===== src/rtl/teclado_pkg.sv =====
// Shared keypad/display definitions: special key codes, segment patterns and the BCD digit type.
package teclado_pkg;

    typedef logic [3:0] bcd_t;

    localparam bcd_t       KEY_CLEAR = 4'hE;
    localparam bcd_t       KEY_BACK  = 4'hF;
    localparam logic [6:0] SEG_BLANK = 7'b1111111;
    localparam logic [6:0] SEG_ZERO  = 7'b1000000;

endpackage


===== src/rtl/entrada_digitos_display_if.sv =====
// Key event bundle from the matrix scanner: 4-bit code plus a level-valid held while the key is down.
interface entrada_digitos_display_if;
    import teclado_pkg::*;

    bcd_t key_code_pi;
    logic key_valid_pi;

    modport master (output key_code_pi, output key_valid_pi);
    modport slave  (input  key_code_pi, input  key_valid_pi);
endinterface


===== src/rtl/decodificador_7seg.sv =====
// BCD to active-low 7-segment decoder, segments ordered {g,f,e,d,c,b,a}; non-decimal nibbles blank.
module decodificador_7seg
    import teclado_pkg::*;
(
    input  bcd_t       bcd_i,
    output logic [6:0] seg_o
);

    always_comb begin
        case (bcd_i)
            4'd0:    seg_o = SEG_ZERO;
            4'd1:    seg_o = 7'b1111001;
            4'd2:    seg_o = 7'b0100100;
            4'd3:    seg_o = 7'b0110000;
            4'd4:    seg_o = 7'b0011001;
            4'd5:    seg_o = 7'b0010010;
            4'd6:    seg_o = 7'b0000010;
            4'd7:    seg_o = 7'b1111000;
            4'd8:    seg_o = 7'b0000000;
            4'd9:    seg_o = 7'b0010000;
            default: seg_o = SEG_BLANK;
        endcase
    end

endmodule


===== src/rtl/entrada_digitos_display.sv =====
// Keypad-driven 4-digit decimal entry buffer (backspace/clear) with a multiplexed
// common-anode 7-segment display scan.
module entrada_digitos_display
    import teclado_pkg::*;
#(
    parameter int REFRESH_CNT = 27000,
    parameter int NUM_DIGITS  = 4
) (
    input  logic                            clk,
    input  logic                            rst,
    entrada_digitos_display_if.slave        key_if,
    output logic [15:0]                     digits_po,
    output logic [2:0]                      count_po,
    output logic                            full_po,
    output logic [3:0]                      anodo_po,
    output logic [6:0]                      catodo_po
);

    localparam int         CNT_W      = (REFRESH_CNT > 2) ? $clog2(REFRESH_CNT) : 1;
    localparam logic [CNT_W-1:0] CNT_LAST = CNT_W'(REFRESH_CNT - 1);
    localparam logic [2:0] FULL_COUNT = 3'(NUM_DIGITS);

    bcd_t [3:0]       digits_q, digits_d;
    logic [2:0]       count_q, count_d;
    logic             key_valid_q;
    logic [CNT_W-1:0] refresh_q, refresh_d;
    logic [1:0]       sel_q, sel_d;
    logic [3:0]       anodo_q, anodo_d;
    logic [6:0]       catodo_q, catodo_d;
    logic [6:0]       seg_sel;
    logic             press;

    assign press = key_if.key_valid_pi & ~key_valid_q;

    // NOTE: always_comb uses blocking '=' with a default first so no path leaves a latch.
    always_comb begin
        digits_d = digits_q;
        count_d  = count_q;
        if (press) begin
            if (key_if.key_code_pi <= 4'd9) begin
                if (count_q < FULL_COUNT) begin
                    digits_d = {digits_q[2:0], key_if.key_code_pi};
                    count_d  = count_q + 3'd1;
                end
            end else if (key_if.key_code_pi == KEY_BACK) begin
                if (count_q != 3'd0) begin
                    digits_d = {bcd_t'(4'h0), digits_q[3:1]};
                    count_d  = count_q - 3'd1;
                end
            end else if (key_if.key_code_pi == KEY_CLEAR) begin
                digits_d = '0;
                count_d  = 3'd0;
            end
        end
    end

    always_comb begin
        refresh_d = refresh_q + CNT_W'(1);
        sel_d     = sel_q;
        if (refresh_q == CNT_LAST) begin
            refresh_d = '0;
            sel_d     = sel_q + 2'd1;
        end
    end

    decodificador_7seg u_dec (
        .bcd_i (digits_q[sel_q]),
        .seg_o (seg_sel)
    );

    // An empty buffer still shows a single '0' on the rightmost digit.
    always_comb begin
        anodo_d = ~(4'b0001 << sel_q);
        if ({1'b0, sel_q} < count_q)
            catodo_d = seg_sel;
        else if (count_q == 3'd0 && sel_q == 2'd0)
            catodo_d = SEG_ZERO;
        else
            catodo_d = SEG_BLANK;
    end

    // NOTE: sequential state uses non-blocking '<='; key_valid_q resets high so a key
    // held across reset release must be released before it can register a press.
    always_ff @(posedge clk or negedge rst) begin
        if (!rst) begin
            digits_q    <= '0;
            count_q     <= 3'd0;
            key_valid_q <= 1'b1;
            refresh_q   <= '0;
            sel_q       <= 2'd0;
            anodo_q     <= 4'b1111;
            catodo_q    <= SEG_BLANK;
        end else begin
            digits_q    <= digits_d;
            count_q     <= count_d;
            key_valid_q <= key_if.key_valid_pi;
            refresh_q   <= refresh_d;
            sel_q       <= sel_d;
            anodo_q     <= anodo_d;
            catodo_q    <= catodo_d;
        end
    end

    assign digits_po = digits_q;
    assign count_po  = count_q;
    assign full_po   = (count_q == FULL_COUNT);
    assign anodo_po  = anodo_q;
    assign catodo_po = catodo_q;

endmodule

===== src/flat_wrapper.sv =====
// flat-port wrapper written by rule: the top's interface ports become plain ports
module entrada_digitos_display_flat import teclado_pkg::*;
#(
    parameter int REFRESH_CNT = 27000,
    parameter int NUM_DIGITS  = 4
)
  (clk, rst, digits_po, count_po, full_po, anodo_po, catodo_po, key_if_key_code_pi, key_if_key_valid_pi);
  entrada_digitos_display_if key_if_i ();
  input  logic clk;
  input  logic rst;
  output logic [15:0] digits_po;
  output logic [2:0] count_po;
  output logic full_po;
  output logic [3:0] anodo_po;
  output logic [6:0] catodo_po;
  input wire logic [$bits(key_if_i.key_code_pi)-1:0] key_if_key_code_pi;
  input wire logic [$bits(key_if_i.key_valid_pi)-1:0] key_if_key_valid_pi;
  assign key_if_i.key_code_pi = key_if_key_code_pi;
  assign key_if_i.key_valid_pi = key_if_key_valid_pi;
  entrada_digitos_display #(.REFRESH_CNT(REFRESH_CNT), .NUM_DIGITS(NUM_DIGITS)) u_core (.clk(clk), .rst(rst), .key_if(key_if_i), .digits_po(digits_po), .count_po(count_po), .full_po(full_po), .anodo_po(anodo_po), .catodo_po(catodo_po));
endmodule

===== config.mk =====
export PLATFORM = ihp-sg13g2
export DESIGN_NAME = entrada_digitos_display_flat
export DESIGN_NICKNAME = d
export VERILOG_FILES = /design/src/rtl/teclado_pkg.sv /design/src/rtl/entrada_digitos_display_if.sv /design/src/rtl/decodificador_7seg.sv /design/src/rtl/entrada_digitos_display.sv /design/src/flat_wrapper.sv
export SDC_FILE = /design/constraint.sdc
export NUM_CORES = 1
export LEC_CHECK = 0
export ABC_AREA = 1
export ABC_CLOCK_PERIOD_IN_PS = 1700
export BUFFER_PORTS_ARGS = -buffer_cell sg13g2_buf_2
export CORE_MARGIN = 30
export CORE_UTILIZATION = 56
export DETAILED_ROUTE_END_ITERATION = 10
export PLACE_DENSITY_LB_ADDON = 0.1
export SYNTH_ARGS = -nofsm -noshare
export SYNTH_HDL_FRONTEND = slang
export SYNTH_SLANG_ARGS = --single-unit

===== constraint.sdc =====
create_clock -name clk -period 1.7 [get_ports clk]
set_clock_uncertainty 0.2 [all_clocks]
set_input_delay 0.255 -clock clk [delete_from_list [all_inputs] [get_ports clk]]
set_output_delay 0.255 -clock clk [all_outputs]
set_load 0.05 [all_outputs]

**Yosys cells after proc, flatten, opt, wreduce, memory -nomap -nowiden**

Memories as Yosys holds them, arrays and structs flattened.
Index checks and enable logic that the tools add are counted.

- Register bits: 48
- Bits in read-only memories: 112
- Input port bits: 7
- Output and inout bits: 31
- Word-level logic and storage cells: 50
- Memories: 1

Memory list:

| memory | words | width | read ports | clocked after Yosys merged registers in | wr ports | line | text |
|---|---|---|---|---|---|---|---|
| (no name shown) | 16 | 7 | 1 | 0 | 0 | decodificador_7seg.sv:10 | `case (bcd_i)` |

- Add/subtract/negate cells: 4
- Order comparisons: 4
- Equal/unequal tests: 6
- Shift operators: 1
- Mux-type cells: 15
- Bitwise logic cells: 3
- Reductions and logical operators: 6

Operators with widths:

| cell | number |
|---|---|
| 2-to-1 mux 16 bit | 5 |
| adder 15 x 1 -> 15 bit (second input constant) | 1 |
| == test 15 bit (second input constant) | 1 |
| 2-to-1 mux 15 bit | 1 |
| 2-to-1 mux 3 bit | 5 |
| binary-select mux 4 bit (select 2 bit) | 1 |
| == test 4 bit (second input constant) | 2 |
| 2-to-1 mux 7 bit | 1 |
| 2-to-1 mux 6 bit | 1 |
| nonzero test 3 bit | 2 |
| less-or-equal comparator 4 bit (second input constant) | 1 |
| 2-to-1 mux 4 bit | 1 |
| NOT 4 bit | 1 |
| AND reduction 4 bit | 1 |
| left shift 1 x 2 -> 4 bit (first input constant) | 1 |
| adder 3 x 1 -> 3 bit (second input constant) | 1 |
| == test 3 bit (second input constant) | 1 |
| zero test 3 bit | 1 |
| < comparator 2 x 3 -> 1 bit | 1 |
| < comparator 2 x 3 -> 1 bit (second input constant) | 1 |
| < comparator 3 bit (second input constant) | 1 |
| != test 3 x 2 -> 1 bit (second input constant) | 1 |
| subtractor 3 x 1 -> 3 bit (second input constant) | 1 |
| adder 2 x 1 -> 2 bit (second input constant) | 1 |
| 5 further kinds | 5 |

**Logic depth before layout (Yosys ltp)**

- Depth in word-level cells: 4
- Mapped depth: 11

**Hierarchy**

A second synthesis with hierarchy kept.

- Cells, all modules: 274
- Area, all modules: 4,241.4 sq um

Modules (own cells, without submodules):

| module | instances | cells each | area each (sq um) |
|---|---|---|---|
| entrada_digitos_display | 1 | 247 | 4,016.4 |
| decodificador_7seg | 1 | 27 | 224.9 |

**Least setup slack after synthesis**

OpenSTA, ideal clock, no wires.

- Path type: register to register
- Start: register u_core.count_q[1] (netlist: u_core.count_po[1])
- End: register u_core.digits_q (netlist bit u_core.digits_po[13])
- Data arrival time: 1.097 ns
- Data required time: 1.372 ns
- Path slack: 0.275 ns
- Cell stages (with the launch flop): 10
- Cells stage by stage: dfrbpq_1 nor2_1 inv_1 nor2_1 a21oi_1 nand2_1 inv_1 buf_2 nand3_1 o21ai_1

- Word-level cells in the longest chain between the ends: 3

RTL lines:

| element | line | text |
|---|---|---|
| start, declared | entrada_digitos_display.sv:24 | `logic [2:0] count_q, count_d;` |
| start signal, assigned | entrada_digitos_display.sv:95 | `count_q <= count_d;` |
| < comparator 3 bit or nonzero test 3 bit (tied branches) | entrada_digitos_display.sv:41, entrada_digitos_display.sv:46 |  |
| != test 2 bit (no source line) or != test 3 x 2 -> 1 bit (tied branches) | -- |  |
| AND reduction 4 bit (no source line) (*) | -- |  |
| end signal, assigned | entrada_digitos_display.sv:94 | `digits_q <= digits_d;` |
| end, declared | entrada_digitos_display.sv:23 | `bcd_t [3:0] digits_q, digits_d;` |

Every way passes the cells marked *; elsewhere a longest branch is shown, timed or not.
A chain may end at the register's enable or synchronous reset.

**Worst setup path in the final report**

- Start: register u_core.refresh_q[0]
- End: register u_core.refresh_q[14]

- Word-level cells in the longest chain between the ends: 2

RTL lines:

| element | line | text |
|---|---|---|
| start, declared | entrada_digitos_display.sv:26 | `logic [CNT_W-1:0] refresh_q, refresh_d;` |
| start signal, assigned | entrada_digitos_display.sv:97 | `refresh_q <= refresh_d;` |
| adder 15 x 1 -> 15 bit or == test 15 bit (tied branches) | entrada_digitos_display.sv:58, entrada_digitos_display.sv:60 |  |
| 2-to-1 mux 15 bit (*) | entrada_digitos_display.sv:60 | `if (refresh_q == CNT_LAST) begin` |
| net u_core.refresh_d[14] | entrada_digitos_display.sv:26 |  |

The timed path passes the listed nets; every way through them passes the cells marked *.

==> results by group <==
STA
  • Pins over their fanout limit: 0
  • Final period util: 92.6%
  • Fmax: 635 MHz
  • Final slew viol count: 0
  • Slew @ Worst Pin: 0.234 ns
  • RSZ-0062 raised after global routing: no
  • Setup TNS: 0 ns
  • Hold Fails Final Rpt: 0
  • Min Clock Period, post-route: 1.57 ns
  • Final setup violation count: 0
  • Slew HR: 90.7%

Final layout
  • Fill count: 412
  • Area Overhead vs Synth: 14.9%
  • NumNets Final: 354
  • ANT cells: 0
  • Commonest non-fill, non-tap cell in the layout: inv_1
  • Layout Cells excl Fill: 345
  • Highest-count cells in the layout ignoring fill and taps: inv_1 (55), dfrbpq_1 (48), nand2_1 (38), buf_2 (38), o21ai_1 (33)
  • Share of cells above drive strength 1: 15.7%

Logic synthesis
  • Simple-gate area share of the yosys netlist: 20.0%
  • Synthesis Warnings: 1
  • Post-synth cell types: 26
  • Synth Cell Area: 4260 sq um
  • Syn Area/Cell: 15.3 sq um
  • Post-synthesis compound-gate area fraction: 13.2%
  • Largest family of logic cells by synthesized area: simple AND/OR/NAND/NOR gates
  • Xor/xnor share of the synthesized area: 3.06%
  • Post-synthesis mux area share: 0.426%
  • Area leader, netlist: dfrbpq_1
  • Syn_nets: 286
  • Register area share after synthesis: 55.2%
  • Synth Register Bits: 48
  • Yosys top cell area share: 55.2%
  • Ranking of synthesized cells by area: dfrbpq_1 (55%), inv_1 (7.0%), o21ai_1 (7.0%)
  • Cell count after synthesis: 279

Detailed routing
  • Pre-antenna DRT Iters: 4
  • Initial DRC count: 82
  • Vias per std cell: 5.79
  • Routed wire length: 7.70 mm
  • DRC errors left: 0
  • Via count: 1997
  • Wirelength per Cell: 22.3 microns
  • Post-DRT Antenna Nets: 0

Setup path
  • Crit path max-delay family: simple AND/OR/NAND/NOR gates
  • CP max stage delay: 0.25 ns
  • CP max-delay cell: nand4_1
  • Required time of the critical path: 1.61 ns
  • Crit. End Element: flop
  • Critical path buffers and inverters: 0
  • Crit-path max FO: 4
  • CP Launch Type: flop
  • CP Launch Point: u_core.refresh_q[0]
  • CP Data Arrival Time: 1.48 ns
  • Reg2reg start: u_core.refresh_q[0]
  • Crit path kind: reg -> reg
  • Worst-path cell chain: nand2_2 -> nor3_2 -> nand4_1 -> nor4_2 -> nand3_1 -> nand2_1 -> nor2b_2

Floorplan
  • Ports: 38
  • Site row count: 23
  • Die ar.: 21700 sq um
  • Initial Util: 56.4%
  • Tapcells: 0
  • Die width: 147 microns
  • Core Region: 7550 sq um
  • Die height: 147 microns

Global routing
  • First-pass GRT wire length: 12.0 mm
  • Tot GR Track Use: 4.89%
  • Vias in the first global route: 2046
  • Initial antenna violation count: 0
  • Total gr overflow: 0
  • Largest net degree at the start of global routing: 9

CTS
  • Worst-Skew Late Latency: 0.23 ns
  • CTS tree: done
  • CTS H-tree depth: 3
  • CTS resizes: 0
  • Clock Path Buffers: 2
  • Clock Root Buffer: buf_4
  • Cts bufs inserted: 9
  • Clock transition at path regs: 0.04 ns
  • Sink Count: 48

Placement
  • # port buffers: 37
  • DP Wirelength: 6.20 mm
  • Inst Count DP: 332
  • Gp weighted congestion: 0.515

Pwr
  • Pwr dens: 699 nW/um^2
  • Leakage power: 184 nW
  • Worst VDD drop: 0.00573 V

Min path
  • Tightest Hold Check Type: in -> async

Run status
  • Outcome: complete, no violations

Run
  • Max-Cap Viols: 0
-- final timing paths --
check	end	slack, ns	depth (start not counted)
worst min-delay path	u_core.digits_po[6]	0.05	1
worst max register to register	u_core.refresh_q[14]	0.13	7
worst min register to register	u_core.refresh_q[10]	0.09	1
min in group clk	u_core.digits_po[3]	0.07	3
max in group asynchronous	u_core.count_po[0]	0.83	3
worst max-delay path	u_core.refresh_q[14]	0.13	7
-- routing by layer --
layer | vias to the layer above | share of wire, % | wire (microns) | global-route usage, %
Metal2 | 875 | 50 | 3860 | 11.3
Metal3 | 44 | 48 | 3670 | 8.53
Metal4 | 0 | 2.0 | 157 | 0.0628
Metal1 | 1078 | - | - | -
Metal5 | - | 0 | 0 | 0
-- timing repair --
item,4_1_cts,5_1_grt
endpoints found under the hold margin,1,1
setup endpoints to repair,0,1
hold buffers,1,1
setup buffers,0,2
-- worst register-to-register path, stage by stage, from the launching register on --
cell,delay (ns)
dfrbpq_1,0.22
nand2_2,0.11
nor3_2,0.15
nand4_1,0.25
nor4_2,0.24
nand3_1,0.14
nand2_1,0.06
nor2b_2,0.09
-- layout make-up --
| cell class | count | area (sq um) | share of cell area (%) |
|---|---|---|---|
| clock buffers | 9 | 131 | 2.67 |
| multi-input cells | 170 | 1570 | 32.0 |
| flip-flops and latches | 48 | 2350 | 48.0 |
| inverters | 56 | 307 | 6.26 |
| repair buffers | 62 | 544 | 11.1 |
-- flip-flops by register name (all words and copies together) (netlist names) --
name                count
u_core.anodo_po         4
u_core.catodo_po        7
u_core.count_po         3
u_core.digits_po       16
u_core.key_valid_q      1
u_core.refresh_q       15
u_core.sel_q            2
-- kinds of logic after synthesis --
logic type | after synthesis
flip-flops | 48
XOR/XNOR | 9
multiplexers | 1
AO/OA/AOI/OAI | 58
AND/OR/NAND/NOR | 102
buffers and inverters | 61
-- where the power goes --
group | total [mW] | internal (mW) | switching, mW
clock | 0.422 | 0.194 | 0.227
combinational | 1.06 | 0.313 | 0.748
sequential | 1.94 | 1.83 | 0.116
-- synth_stat cells --
| master | n |
|---|---|
| inv_1 | 55 |
| dfrbpq_1 | 48 |
| nand2_1 | 38 |
| o21ai_1 | 33 |
| nor2_1 | 26 |
| a22oi_1 | 11 |
| nor3_1 | 11 |
| a21oi_1 | 10 |
| nand3_1 | 10 |
| xnor2_1 | 7 |
| buf_1 | 4 |
| nand4_1 | 4 |
| nor2b_1 | 3 |
| nor4_1 | 3 |
| a21o_1 | 2 |
| a221oi_1 | 2 |
| nor3_2 | 2 |
| xor2_1 | 2 |
| and2_1 | 1 |
| buf_2 | 1 |
| inv_2 | 1 |
| mux2_1 | 1 |
| nand2_2 | 1 |
| nand2b_1 | 1 |
| nor2b_2 | 1 |
| nor4_2 | 1 |
-- per-stage QoR --
step / setup WS, ns / power, mW / util (%) / hold slack, ns / area (sq um)
2_1_floorplan: 0.275 / 2.68 / - / 0.0578 / 4260
3_3_place_gp: 0.151 / 3.02 / 62.5 / 0.0730 / 4720
3_5_place_dp: 0.132 / 3.04 / 62.5 / 0.0756 / 4720
4_1_cts: 0.0985 / 3.46 / 64.5 / 0.0000343 / 4870
5_1_grt: 0.00449 / 3.59 / 64.9 / 0.0380 / 4900
6_report: 0.126 / 3.43 / 64.9 / 0.0481 / 4900
Power figures use the tool's default switching activity.
